--- config.mk ---
export PLATFORM = asap7
export DESIGN_NAME = block_transfer_sequencer_flat
export DESIGN_NICKNAME = d
export VERILOG_FILES = /design/src/rtl/control_unit_pkg.sv /design/src/rtl/block_transfer_sequencer_if.sv /design/src/rtl/lowest_set_finder.sv /design/src/rtl/block_transfer_sequencer.sv /design/src/flat_wrapper.sv
export SDC_FILE = /design/constraint.sdc
export NUM_CORES = 1
export LEC_CHECK = 0
export BUFFER_PORTS_ARGS = -buffer_cell BUFx2_ASAP7_75t_R
export CAP_MARGIN = 10
export CORE_MARGIN = 3
export CORE_UTILIZATION = 45
export CORNER = WC
export DETAILED_ROUTE_END_ITERATION = 8
export PLACE_DENSITY = 0.68
export RECOVER_POWER = 100
export SYNTH_ARGS = -nofsm -noshare
export SYNTH_HDL_FRONTEND = slang
export SYNTH_SLANG_ARGS = --single-unit
--- constraint.sdc ---
# times in ps, capacitances in fF
create_clock -name clk -period 1510 [get_ports clk]
set_clock_uncertainty 5 [all_clocks]
set_input_delay 75.5 -clock clk [delete_from_list [all_inputs] [get_ports clk]]
set_output_delay 75.5 -clock clk [all_outputs]
set_load 2 [all_outputs]
--- src/rtl/control_unit_pkg.sv ---
// Shared types and constants for the block transfer sequencer: FSM state
// encoding, register-file size and the {pre,up} addressing-mode codes.
package control_unit_pkg;

  localparam int NUM_REGS = 16;

  typedef enum logic [2:0] {
    S_IDLE,
    S_SETUP,
    S_ISSUE,
    S_WBACK,
    S_FINISH
  } bts_state_t;

  // Mode is packed as {pre, up}.
  typedef logic [1:0] mode_t;
  localparam mode_t MODE_DA = 2'b00;
  localparam mode_t MODE_IA = 2'b01;
  localparam mode_t MODE_DB = 2'b10;
  localparam mode_t MODE_IB = 2'b11;

endpackage

--- src/rtl/block_transfer_sequencer_if.sv ---
// Command and memory-side signals of the block transfer sequencer.
// The slave modport is the sequencer; master is whoever drives it.
interface block_transfer_sequencer_if #(
  parameter int ADDR_W = 32
);
  logic              start;
  logic [15:0]       reg_list;
  logic [ADDR_W-1:0] base_addr;
  logic              load;
  logic              up;
  logic              pre;
  logic              writeback;
  logic              mem_ready;
  logic              busy;
  logic              mem_req;
  logic              mem_rw;
  logic [ADDR_W-1:0] mem_addr;
  logic [3:0]        reg_addr;
  logic              reg_we;
  logic              wb_en;
  logic [ADDR_W-1:0] wb_value;
  logic              done;

  modport slave (
    input  start, reg_list, base_addr, load, up, pre, writeback, mem_ready,
    output busy, mem_req, mem_rw, mem_addr, reg_addr, reg_we, wb_en, wb_value, done
  );

  modport master (
    output start, reg_list, base_addr, load, up, pre, writeback, mem_ready,
    input  busy, mem_req, mem_rw, mem_addr, reg_addr, reg_we, wb_en, wb_value, done
  );
endinterface

--- src/rtl/lowest_set_finder.sv ---
// Combinational priority encoder: index of the lowest set bit of a
// register mask, plus a flag telling whether any bit is set.
module lowest_set_finder
  import control_unit_pkg::*;
(
  input  logic [NUM_REGS-1:0] mask,
  output logic [3:0]          idx,
  output logic                any
);

  // NOTE: every always_comb output gets a default first, so no path leaves it
  // unassigned and no latch is inferred.
  always_comb begin
    idx = '0;
    for (int i = NUM_REGS - 1; i >= 0; i--) begin
      if (mask[i]) idx = 4'(i);
    end
    any = |mask;
  end

endmodule

--- src/rtl/block_transfer_sequencer.sv ---
// Clocked load/store-multiple sequencer: walks the register list lowest bit
// first, issues one handshaked word transfer per register, then writes back.
module block_transfer_sequencer
  import control_unit_pkg::*;
#(
  parameter int ADDR_W     = 32,
  parameter int WORD_BYTES = 4
) (
  input logic                      clk,
  input logic                      reset_n,
  block_transfer_sequencer_if.slave bus
);

  localparam logic [ADDR_W-1:0] STRIDE = ADDR_W'(WORD_BYTES);

  bts_state_t          state, state_nxt;
  logic [NUM_REGS-1:0] mask;
  logic [ADDR_W-1:0]   base_q;
  logic [ADDR_W-1:0]   addr_q;
  logic [ADDR_W-1:0]   wb_val_q;
  logic                load_q;
  logic                wb_q;
  mode_t               mode_q;

  logic [3:0]          low_idx;
  logic                low_any;
  logic [NUM_REGS-1:0] onehot;
  logic [NUM_REGS-1:0] mask_after;
  logic [4:0]          n;
  logic [ADDR_W-1:0]   span;
  logic [ADDR_W-1:0]   first_addr;
  logic [ADDR_W-1:0]   wb_calc;
  logic                xfer;

  lowest_set_finder u_finder (
    .mask (mask),
    .idx  (low_idx),
    .any  (low_any)
  );

  always_comb begin
    n = '0;
    for (int i = 0; i < NUM_REGS; i++) n = n + 5'(mask[i]);
    span = ADDR_W'(n) * STRIDE;

    // Addresses always ascend, so decrementing modes start below the base.
    case (mode_q)
      MODE_IA: first_addr = base_q;
      MODE_IB: first_addr = base_q + STRIDE;
      MODE_DA: first_addr = base_q - span + STRIDE;
      default: first_addr = base_q - span;
    endcase
    wb_calc = mode_q[0] ? base_q + span : base_q - span;

    onehot          = '0;
    onehot[low_idx] = 1'b1;
    mask_after      = mask & ~onehot;
    xfer            = (state == S_ISSUE) && bus.mem_ready;
  end

  // NOTE: reset is synchronous, so it sits inside the clocked branch rather
  // than in the sensitivity list; sequential state uses <= only.
  always_ff @(posedge clk) begin
    if (!reset_n) state <= S_IDLE;
    else          state <= state_nxt;
  end

  always_comb begin
    state_nxt = state;
    case (state)
      S_IDLE:   if (bus.start) state_nxt = S_SETUP;
      S_SETUP:  state_nxt = (n == 5'd0) ? S_FINISH : S_ISSUE;
      S_ISSUE:  if (xfer && !(|mask_after)) state_nxt = wb_q ? S_WBACK : S_FINISH;
      S_WBACK:  state_nxt = S_FINISH;
      S_FINISH: state_nxt = S_IDLE;
      default:  state_nxt = S_IDLE;
    endcase
  end

  always_ff @(posedge clk) begin
    if (!reset_n) begin
      mask     <= '0;
      base_q   <= '0;
      addr_q   <= '0;
      wb_val_q <= '0;
      load_q   <= 1'b0;
      wb_q     <= 1'b0;
      mode_q   <= MODE_DA;
    end else begin
      case (state)
        S_IDLE: if (bus.start) begin
          mask   <= bus.reg_list;
          base_q <= bus.base_addr;
          load_q <= bus.load;
          wb_q   <= bus.writeback;
          mode_q <= {bus.pre, bus.up};
        end
        S_SETUP: begin
          addr_q   <= first_addr;
          wb_val_q <= wb_calc;
        end
        S_ISSUE: if (xfer) begin
          mask   <= mask_after;
          addr_q <= addr_q + STRIDE;
        end
        default: ;
      endcase
    end
  end

  always_comb begin
    bus.busy     = (state != S_IDLE);
    bus.mem_req  = 1'b0;
    bus.mem_rw   = 1'b0;
    bus.mem_addr = '0;
    bus.reg_addr = '0;
    bus.reg_we   = 1'b0;
    bus.wb_en    = 1'b0;
    bus.wb_value = '0;
    bus.done     = 1'b0;
    case (state)
      S_ISSUE: begin
        bus.mem_req  = low_any;
        bus.mem_rw   = load_q;
        bus.mem_addr = addr_q;
        bus.reg_addr = low_idx;
        bus.reg_we   = load_q & bus.mem_ready;
      end
      S_WBACK: begin
        bus.wb_en    = 1'b1;
        bus.wb_value = wb_val_q;
      end
      S_FINISH: bus.done = 1'b1;
      default: ;
    endcase
  end

endmodule
--- src/flat_wrapper.sv ---
// flat-port wrapper written by rule: the top's interface ports become plain ports
module block_transfer_sequencer_flat import control_unit_pkg::*;
#(
  parameter int ADDR_W     = 32,
  parameter int WORD_BYTES = 4
)
  (clk, reset_n, bus_start, bus_reg_list, bus_base_addr, bus_load, bus_up, bus_pre, bus_writeback, bus_mem_ready, bus_busy, bus_mem_req, bus_mem_rw, bus_mem_addr, bus_reg_addr, bus_reg_we, bus_wb_en, bus_wb_value, bus_done);
  block_transfer_sequencer_if #(.ADDR_W(ADDR_W)) bus_i ();
  input logic clk;
  input logic reset_n;
  input wire logic [$bits(bus_i.start)-1:0] bus_start;
  input wire logic [$bits(bus_i.reg_list)-1:0] bus_reg_list;
  input wire logic [$bits(bus_i.base_addr)-1:0] bus_base_addr;
  input wire logic [$bits(bus_i.load)-1:0] bus_load;
  input wire logic [$bits(bus_i.up)-1:0] bus_up;
  input wire logic [$bits(bus_i.pre)-1:0] bus_pre;
  input wire logic [$bits(bus_i.writeback)-1:0] bus_writeback;
  input wire logic [$bits(bus_i.mem_ready)-1:0] bus_mem_ready;
  output wire logic [$bits(bus_i.busy)-1:0] bus_busy;
  output wire logic [$bits(bus_i.mem_req)-1:0] bus_mem_req;
  output wire logic [$bits(bus_i.mem_rw)-1:0] bus_mem_rw;
  output wire logic [$bits(bus_i.mem_addr)-1:0] bus_mem_addr;
  output wire logic [$bits(bus_i.reg_addr)-1:0] bus_reg_addr;
  output wire logic [$bits(bus_i.reg_we)-1:0] bus_reg_we;
  output wire logic [$bits(bus_i.wb_en)-1:0] bus_wb_en;
  output wire logic [$bits(bus_i.wb_value)-1:0] bus_wb_value;
  output wire logic [$bits(bus_i.done)-1:0] bus_done;
  assign bus_i.start = bus_start;
  assign bus_i.reg_list = bus_reg_list;
  assign bus_i.base_addr = bus_base_addr;
  assign bus_i.load = bus_load;
  assign bus_i.up = bus_up;
  assign bus_i.pre = bus_pre;
  assign bus_i.writeback = bus_writeback;
  assign bus_i.mem_ready = bus_mem_ready;
  assign bus_busy = bus_i.busy;
  assign bus_mem_req = bus_i.mem_req;
  assign bus_mem_rw = bus_i.mem_rw;
  assign bus_mem_addr = bus_i.mem_addr;
  assign bus_reg_addr = bus_i.reg_addr;
  assign bus_reg_we = bus_i.reg_we;
  assign bus_wb_en = bus_i.wb_en;
  assign bus_wb_value = bus_i.wb_value;
  assign bus_done = bus_i.done;
  block_transfer_sequencer #(.ADDR_W(ADDR_W), .WORD_BYTES(WORD_BYTES)) u_core (.clk(clk), .reset_n(reset_n), .bus(bus_i));
endmodule
### Word-level counts from Yosys, hierarchy flattened

Cells that the tools add are included.

| storage, ports and cells | value |
|---|---|
| flip-flop bits (word level) | 119 |
| bits in latches | 0 |
| bits in writable memories | 0 |
| bits in read-only memories | 0 |
| input bits | 56 |
| output and inout bits | 74 |
| word-level logic and storage cells | 96 |
| memories | 0 |

| operators by class | value |
|---|---|
| add/subtract/negate cells | 20 |
| multiply operators | 0 |
| divide/modulo/power cells | 0 |
| order comparisons | 2 |
| eq/ne operators | 9 |
| shift operators | 0 |
| multiplexer cells | 38 |
| bitwise operators | 3 |
| reduce and logical (&&, ||, !) cells | 16 |

Operators with widths:

| kind | number |
|---|---|
| 32-bit two-way mux | 4 |
| 32-bit by 3-bit adder with 32-bit output, second input constant | 3 |
| 32-bit one-hot mux with 3 select lines | 1 |
| 5-bit by 1-bit adder with 5-bit output | 14 |
| 4-bit two-way mux | 17 |
| 32-bit one-hot mux with 2 select lines | 1 |
| 32-bit by 7-bit adder with 32-bit output | 1 |
| 16-bit two-way mux | 2 |
| 16-bit one-hot mux with 2 select lines | 1 |
| 16-bit OR reduction | 2 |
| 32-bit by 7-bit subtractor with 32-bit output | 1 |
| 16-bit bitwise AND | 1 |
| 16-bit inverter | 1 |
| 3-bit two-way mux | 4 |
| 3-bit one-hot mux with 4 select lines | 1 |
| 3-bit by 2-bit == test with 1-bit output, second input constant | 2 |
| 1-bit two-way mux | 6 |
| 2-bit AND reduction | 3 |
| 5-bit logical NOT | 1 |
| 4-bit by 5-bit < comparator with 1-bit output, second input constant | 1 |
| 1-bit demux with 4-bit select | 1 |
| 4-bit by 1-bit greater-or-equal comparator with 1-bit output, second input constant | 1 |
| 2-bit != test, second input constant | 2 |
| 2-bit nonzero test | 2 |
| other kinds (13) | 15 |

### Logic depth before layout (Yosys ltp)

Gate-level depths: netlist (run 1).

| depth | value |
|---|---|
| depth after elaboration | 27 |
| depth in mapped cells | 31 |
| depth with buffers taken out | 27 |

### By module

From an unflattened synthesis (run 1), not the netlist that was laid out.

| second synthesis, totals | value |
|---|---|
| cells, all modules | 1420 |
| area total of the unflattened synthesis | 160.278 um^2 |

Modules (own cells, without submodules):

| module | times used | cells each | area each (um^2) | seq. area each (um^2) |
|---|---|---|---|---|
| block_transfer_sequencer | 1 | 1384 | 157.231 | 34.700 |
| lowest_set_finder | 1 | 36 | 3.047 | 0.000 |

### Worst setup path after synthesis (run 1)

OpenSTA, ideal clock, no wires.

| timing | value |
|---|---|
| path type | flip-flop to flip-flop |
| from | register u_core.mask[0] |
| to | register u_core.wb_val_q[31] |
| setup time | 27.3 ps |
| data arrival time | 1603.9 ps |
| required time | 1477.7 ps |
| setup slack | -126.2 ps |
| cell stages (with the launch flop) | 30 |
| buffers on the path | 2 |
| clock period less this slack | 1636.2 ps |
| path through | DFFHQNx1 > BUFx4f > XNOR2x2 > FAx1 > INVx1 > FAx1 > INVx1 > FAx1 > INVx1 > FAx1 > FAx1 > INVx1 > FAx1 > FAx1 > INVx1 > MAJx2 > FAx1 > INVx1 > MAJx2 > OR3x1 > OR4x1 > OR5x1 > OR3x1 > OR5x1 > OR2x2 > OR3x1 > XOR2x2 > AO21x1 > OA211x2 > BUFx3 |

| between the ends | value |
|---|---|
| word-level cells in the longest chain between the ends | 17 |
| elaborated cells between the ends (all ways) | 18 |
| classes of those cells | 17 x add/sub; 1 x mux |

RTL lines:

| element | RTL line | source |
|---|---|---|
| from (decl) | block_transfer_sequencer.sv:17 | `logic [NUM_REGS-1:0] mask;` |
| from (signal assigned) | block_transfer_sequencer.sv:92 | `mask <= bus.reg_list;` |
| from (signal assigned) | block_transfer_sequencer.sv:103 | `mask <= mask_after;` |
| 1-bit by 1-bit adder with 2-bit output * | block_transfer_sequencer.sv:43 | `for (int i = 0; i < NUM_REGS; i++) n = n + 5'(mask[i]);` |
| 5-bit by 1-bit adder with 5-bit output * (14 in a row) | block_transfer_sequencer.sv:43 |  |
| 32-bit by 7-bit subtractor with 32-bit output / 32-bit by 7-bit adder with 32-bit output (equally long branches) | block_transfer_sequencer.sv:53 | `wb_calc = mode_q[0] ? base_q + span : base_q - span;` |
| 32-bit two-way mux * | block_transfer_sequencer.sv:53 |  |
| to (signal assigned) | block_transfer_sequencer.sv:100 | `wb_val_q <= wb_calc;` |
| to (decl) | block_transfer_sequencer.sv:20 | `logic [ADDR_W-1:0] wb_val_q;` |

Mark *: on every way between the ends. The rest lies on a longest branch, timed or not.
A chain may end at the register's enable or synchronous reset.

### Final worst setup path (run 1)

Same ends and word-level chain as after synthesis.

==> results of run 1 <==
-- power by group --
part	switching, mW	internal, mW
combinational	0.166	0.183
clock	0.0345	0.0532
sequential	0.0224	0.0965
total	0.222	0.332
-- critical path, delay by kind of cell, from the launching register on --
family	cells	cell delay, ps
fa+ha+maj	10	616
simple gates	7	407
buf+inv	7	223
xor+xnor	2	116
flops	1	83
compound gates	2	64
-- final timing paths --
kind                                            end               start  depth (start not counted)
worst min register to register   u_core.wb_val_q[1]  u_core.wb_val_q[1]                          1
worst min-delay path                 u_core.mask[7]     bus_reg_list[7]                          4
worst max register to register  u_core.wb_val_q[31]      u_core.mask[0]                         28
worst max-delay path            u_core.wb_val_q[31]      u_core.mask[0]                         28
-- cell usage after synthesis --
cell type  instances
AO32x1             9
INVx1             84
AO22x1             1
INVx2              1
AOI221x1           3
NOR2x1            87
AOI21x1           33
AOI211x1          10
BUFx4f             2
OA22x2             5
AND4x1            47
AO21x1           111
FAx1              14
OR2x2             33
BUFx6f             2
AND5x1            11
NAND3x1            2
OA21x2            53
XOR2x2            22
BUFx3              1
XNOR2x2           75
AO221x1           18
AO31x2             3
MAJx2              6
OA33x2             2
OAI22x1            3
NOR3x1             4
DFFHQNx1         119
OA211x2           91
AND3x1            65
OAI21x1           34
BUFx2            172
OR4x1             14
OR5x1              6
AOI22x1            1
OR3x1             51
AND2x2            64
NAND2x1           89
-- cell type report --
class | instances | area, um2
fill | 1822 | 168
timing repair buffer | 250 | 19.0
sequential | 119 | 34.7
multi-input combinational | 967 | 106
clock buffer | 21 | 4.56
clock inverter | 11 | 1.01
tap | 136 | 3.97
inverter | 85 | 3.78
-- registers in the layout, summed over array words and instances, names as in the netlist --
signal / count
u_core.addr_q: 32
u_core.base_q: 32
u_core.wb_val_q: 32
u_core.mask: 16
u_core.state: 3
u_core.mode_q: 2
u_core.load_q: 1
u_core.wb_q: 1
-- cell usage in the layout (no fill, tap or decap), drive strengths merged, types with 9 or more instances in the layout --
master    n
XNOR2    75
BUF     271
AOI211   10
NOR2     87
OR2      33
OR3      51
AND3     65
NAND2    89
DFFHQN  119
FA       14
INV      96
OA21     53
OR4      14
OA211    91
AND4     47
AO21    111
OAI21    34
AND5     11
AND2     64
AO32      9
AO221    18
AOI21    33
XOR2     22
-- repair_timing --
item,CTS,global route
endpoints found under the setup margin,33,36
pin swaps,16,44
setup buffers,11,20
gates resized for setup,11,29
endpoints found under the hold margin,27,0
hold buffers,28,0
-- metal layers --
metal | track usage, % | vias to the layer above | part of all wire (%)
M5 | 1.97 | 2 | 3.1
M6 | 0 | 0 | 0
M2 | 20.3 | 6924 | 42
M4 | 3.15 | 91 | 13
M7 | 0 | - | 0
M1 | - | 4807 | -
M3 | 13.3 | 889 | 42
-- stage by stage --
| stage | instance area, um2 | utilization, % | hold WS, ps | power, mW |
|---|---|---|---|---|
| 3_3_place_gp | 162 | 47.4 | 76.4 | 0.448 |
| 4_1_cts | 170 | 50.0 | 2.48 | 0.547 |
| 2_1_floorplan | 157 | - | 74.4 | 0.410 |
| 5_1_grt | 173 | 50.7 | 0.0875 | 0.576 |
| 6_report | 173 | 50.7 | 6.99 | 0.557 |
| 3_5_place_dp | 162 | 47.4 | 77.0 | 0.451 |
-- logic make-up (layout without fill, tap and decap cells) --
family | count (synthesis) | after routing | synth area share [%]
buffers and inverters | 262 | 367 | 10.8
XOR/XNOR | 97 | 97 | 9.97
AND/OR/NAND/NOR | 473 | 473 | 27.7
flip-flops | 119 | 119 | 22.2
AO/OA/AOI/OAI | 377 | 377 | 26.9
adder cells (fa/ha/maj) | 20 | 20 | 2.34
==> metrics.md, run 1 <==
| Metric | Value |
|---|---|
| Skew-Pair Late Insertion Delay | `129 ps` |
| Final wirelength | `4170 um` |
| Crit-path max FO | `2` |
| Setup TNS | `-137 ps` |
| Chip height | `between 20 and 25 um` |
| Worst-Margin Slew | `483 ps` |
| CP required | `1608 ps` |
| Crit path time final | `1539 ps` |
| Cell count after synthesis | `~1.3k` |
| Vias per cell | `roughly 8.0` |
| Worst EP arrival | `1637 ps` |
| CTS root buf | `BUFx4` |
| TritonCTS clock tree | `done` |
| Avg WL per Cell | `2.62 um` |
| CP max-delay cell | `FAx1` |
| Synth top area cells | `DFFHQNx1, BUFx2, XNOR2x2` |
| RSZ-0062 raised after global routing | `yes` |
| IO buf count | `129` |
| Hold Path Class | `input pin to flip-flop` |
| Clock-pin slew on the worst setup and hold paths | `24 ps` |
| Iteration-0 DRC count of the detailed router | `351` |
| Drt drc | `0` |
| Most frequent CP cell | `FAx1` |
| Die Width | `24.6 um` |
| Crit share post-route | `102%` |
| FF-to-FF setup slack | `-29 ps` |
| Core area | `341 um2` |
| Congestion Overflow GR | `0` |
| Synthesis warning total | `1` |
| Num rows | `68` |
| Clock sink total | `119` |
| Vias in the first global route | `10.8k` |
| Syn nets | `about 1.4k` |
| First-pass GRT wire length | `6190 um` |
| Layout area overhead | `10.8%` |
| Slew Limit Fails | `80` |
| Final GP Congestion | `just over 0.6` |
| CTS Buffer Depth | `2` |
| M2 WL | `1730 um` |
| H-tree depth | `4` |
| CP startpoint kind | `flip-flop` |
| Failing checks | `max-slew violations, negative setup slack` |
| Post-synthesis area per instance | `0.116 um2` |
| Total number of vias | `approximately 13k` |
| Die ar. | `approximately 600 um2` |
| DR WL M4 | `about 560 um` |
| Peak supply drop | `0.00188 V` |
| Largest area contributor in the netlist | `DFFHQNx1` |
| Detailed Place HPWL | `3160 um` |
| #FFs+latches synth | `119` |
| Max incr delay on CP | `106 ps` |
| CTS buffer count | `17` |
| Slew Limit Headroom | `-51.1%` |
| P_leak | `between 2000 and 2500 nW` |
| Nets | `between 1.5k and 2k` |
| Dpl ws | `-92.5 ps` |
| Setup ws final | `-28.9 ps` |
| Largest net degree at the start of global routing | `62` |
| Worst Setup End Kind | `flip-flop` |
| Inst Count DP | `1499` |
| Crit path kind | `flip-flop to flip-flop` |
| Initial core utilization | `between 40 and 50%` |
| Library cells used by synthesis | `38` |
| Final Hold Fails | `0` |
| Final ANT Viol Nets | `0` |
| Share of cells above drive strength 1 | `44.9%` |
| Synth Cell Area | `156 um2` |
| DR WL M3 | `around 1800 um` |
| Max Cap Viol | `0` |
| Synth top area share | `between 20 and 25%` |
| Final setup viols | `14` |
| Pwr Density | `3220 nW/um2` |
| Fmax | `0.650 GHz` |
| Fin cells | `1589` |
| I/O Pins | `130` |
| Run status | `finished with violations` |
| Sequential area share after synthesis | `22.2%` |
| DRT Pass-1 Iters | `6` |
| Total GRT Usage | `7.91%` |
| Antenna diode count | `0` |
(Power assumes the default switching activity.)
==> run 2: changes to the inputs <==
--- a/config.mk
+++ b/config.mk
@@ -6,11 +6,13 @@
 export NUM_CORES = 1
 export LEC_CHECK = 0
-export BUFFER_PORTS_ARGS = -buffer_cell BUFx2_ASAP7_75t_R
+export BUFFER_PORTS_ARGS = -buffer_cell BUFx4_ASAP7_75t_R
 export CAP_MARGIN = 10
+export CELL_PAD_IN_SITES_DETAIL_PLACEMENT = 1
+export CELL_PAD_IN_SITES_GLOBAL_PLACEMENT = 1
 export CORE_MARGIN = 3
-export CORE_UTILIZATION = 45
+export CORE_UTILIZATION = 42
 export CORNER = WC
 export DETAILED_ROUTE_END_ITERATION = 8
-export PLACE_DENSITY = 0.68
+export PLACE_DENSITY_LB_ADDON = 0.1
 export RECOVER_POWER = 100
 export SYNTH_ARGS = -nofsm -noshare
--- a/constraint.sdc
+++ b/constraint.sdc
@@ -4,3 +4,3 @@
 set_input_delay 75.5 -clock clk [delete_from_list [all_inputs] [get_ports clk]]
 set_output_delay 75.5 -clock clk [all_outputs]
-set_load 2 [all_outputs]
+set_load 1 [all_outputs]
==> run 2 against run 1 <==
The flow still finishes with violations (max-slew violations, negative setup slack); routed wire length up 13%; sequential power is essentially flat; count of clock-buffer cells in the layout up 2; clock power up 16%; register-to-register slack worse by 24 ps; core utilization fell by 0.79 points; first-iteration DRC count decreased by 26%; die area grew 5.4%; hold slack better by 5.9 ps; combinational power rose by 11%; largest cell class unchanged.
==> metrics.md, run 2 (synthesis gave the netlist of run 1 again) <==
| Metric | Value |
|---|---|
| Worst-Margin Slew | `431 ps (was 483 ps)` |
| I/O Pins | `130 (unchanged)` |
| IO buf count | `129 (unchanged)` |
| Max Cap Viol | `0 (unchanged)` |
| Congestion Overflow GR | `0 (unchanged)` |
| Setup ws final | `-52.5 ps (was -28.9 ps)` |
| CTS root buf | `BUFx4 (unchanged)` |
| Peak supply drop | `0.00154 V (was 0.00188 V)` |
| RSZ-0062 raised after global routing | `yes (unchanged)` |
| Skew-Pair Late Insertion Delay | `129 ps (about the same)` |
| Nets | `1536 (was 1510)` |
| Layout area overhead | `16.2% (was 10.8%)` |
| Final GP Congestion | `0.584 (was 0.609)` |
| Worst EP arrival | `1663 ps (was 1637 ps)` |
| Chip height | `25.3 um (was 24.6 um)` |
| FF-to-FF setup slack | `-52 ps (was -29 ps)` |
| Final wirelength | `4710 um (was 4170 um)` |
| Sequential share of power | `19.5% (was 21.4%)` |
| Crit path kind | `flip-flop to flip-flop (unchanged)` |
| Pwr Density | `3370 nW/um2 (was 3220 nW/um2)` |
| Initial core utilization | `42.9% (was 45.7%)` |
| Run status | `finished with violations (unchanged)` |
| Die Width | `25.3 um (was 24.6 um)` |
| CTS buffer count | `17 (unchanged)` |
| Commonest non-fill, non-tap cells in the layout | `BUFx4, DFFHQNx1, AO21x1, BUFx2, OA211x2 (was BUFx2, DFFHQNx1, AO21x1)` |
| Clock-pin slew on the worst setup and hold paths | `24 ps (about the same)` |
| Most common cell after layout, fill and taps aside | `BUFx4 (was BUFx2)` |
| Slew Limit Fails | `180 (was 80)` |
| Vias in the first global route | `11.5k (was 10.8k)` |
| P_leak | `2560 nW (was 2290 nW)` |
| DRT Pass-1 Iters | `4 (was 6)` |
| Slew Limit Headroom | `-34.7% (was -51.1%)` |
| Worst Setup End Kind | `flip-flop (unchanged)` |
| TritonCTS clock tree | `done (unchanged)` |
| CP startpoint kind | `flip-flop (unchanged)` |
| H-tree depth | `4 (unchanged)` |
| Hold Path Class | `input pin to flip-flop (unchanged)` |
| Total number of vias | `12.7k (about the same)` |
| Share of cells above drive strength 1 | `46.3% (was 44.9%)` |
| Max incr delay on CP | `106 ps (about the same)` |
| Die ar. | `639 um2 (was 606 um2)` |
| CTS Buffer Depth | `2 (unchanged)` |
| Dpl ws | `-104 ps (was -92.5 ps)` |
| Final setup viols | `28 (was 14)` |
| Fmax | `0.640 GHz (was 0.650 GHz)` |
| Crit-path max FO | `2 (unchanged)` |
| CP required | `1610 ps (was 1608 ps)` |
| Iteration-0 DRC count of the detailed router | `260 (was 351)` |
| Antenna diode count | `0 (unchanged)` |
| First-pass GRT wire length | `6880 um (was 6190 um)` |
| Combinational Power Share | `63.8% (was 62.8%)` |
| Largest net degree at the start of global routing | `64 (was 62)` |
| Final ANT Viol Nets | `0 (unchanged)` |
| Avg WL per Cell | `2.91 um (was 2.62 um)` |
| Most frequent CP cell | `FAx1 (unchanged)` |
| Total GRT Usage | `8.52% (was 7.91%)` |
| Biggest regs | `u_core.addr_q x32, u_core.base_q x32, u_core.wb_val_q x32 (unchanged)` |
| Pint | `368 uW (was 332 uW)` |
| Clock sink total | `119 (unchanged)` |
| CP max-delay cell | `FAx1 (unchanged)` |
| Drt drc | `0 (unchanged)` |
| Sw Share | `39.4% (was 39.9%)` |
| Detailed Place HPWL | `3500 um (was 3160 um)` |
| Final Hold Fails | `0 (unchanged)` |
| Crit share post-route | `103% (was 102%)` |
| Clock share of power | `16.7% (was 15.8%)` |
| Core area | `363 um2 (was 341 um2)` |
| Switching power total | `241 uW (was 222 uW)` |
| Failing checks | `max-slew violations, negative setup slack (unchanged)` |
| Crit path time final | `1562 ps (was 1539 ps)` |
| Num rows | `70 (was 68)` |
| Fill cell count | `2522 (was 1822)` |
| Setup TNS | `-735 ps (was -137 ps)` |
| Vias per cell | `7.85 (was 8.00)` |
run 2: cell count changes in the layout (fill, tap and decap cells not counted), sizes merged:
cell	previous run	this run
BUF	271	299
INV	96	90
CKINVDC	0	4
run 2: routing by layer:
layer	wire, um	track usage, %	vias up
M6	0	0	0
M5	107	1.62	0
M7	0	0	-
M2	2030	20.7	7192
M3	2160	16.0	580
M1	-	-	4858
M4	409	3.03	86
run 2: timing repair:
action	CTS	global route
endpoints found under the setup margin	37	43
setup buffers	22	22
cloned	2	0
pin swaps	42	19
endpoints found under the hold margin	27	0
hold buffers	27	0
gates resized for setup	38	27
run 2: final timing paths:
check / start / endpoint / cells after the start
setup / recovery: u_core.mask[1] / u_core.wb_val_q[31] / 28
hold / removal: bus_reg_list[9] / u_core.mask[9] / 4
setup reg to reg: u_core.mask[1] / u_core.wb_val_q[31] / 28
hold reg to reg: u_core.addr_q[1] / u_core.addr_q[1] / 1
run 2: critical path: cells and delay by family (launching register included):
family | cells | cell delay [ps]
flops | 1 | 85
fa+ha+maj | 10 | 625
buf+inv | 7 | 228
simple gates | 7 | 415
xor+xnor | 2 | 115
compound gates | 2 | 64
run 2: power by group through the flow:
stage          sequential (mW)  combinational, mW  clock (mW)
2_1_floorplan            0.111              0.298           0
3_3_place_gp             0.122              0.341           0
3_5_place_dp             0.122              0.343           0
4_1_cts                  0.119              0.369       0.103
5_1_grt                  0.121              0.405       0.106
6_report                 0.119              0.390       0.102
run 2: layout make-up:
type	instances	area, um2	area share (%)
multi-input cells	967	106	58.5
clock buffers	23	5.53	3.05
repair buffers	276	25.2	13.9
clock inverters	9	1.82	1.00
inverters	85	3.83	2.11
well taps	140	4.08	2.25
flip-flops and latches	119	34.7	19.2
run 2: metrics by stage:
| stage | hold slack (ps) | util, % | power, mW | instances | cell area, um2 |
|---|---|---|---|---|---|
| after detailed placement | 77.5 | 45.9 | 0.465 | 1516 | 167 |
| after CTS | 7.99 | 49.3 | 0.591 | 1599 | 179 |
| after global routing | 3.77 | 49.9 | 0.631 | 1619 | 181 |
| final | 12.9 | 49.9 | 0.611 | 1619 | 181 |
| after floorplan | 74.4 | - | 0.409 | 1348 | 157 |
| after global placement | 76.2 | 45.9 | 0.463 | 1516 | 167 |
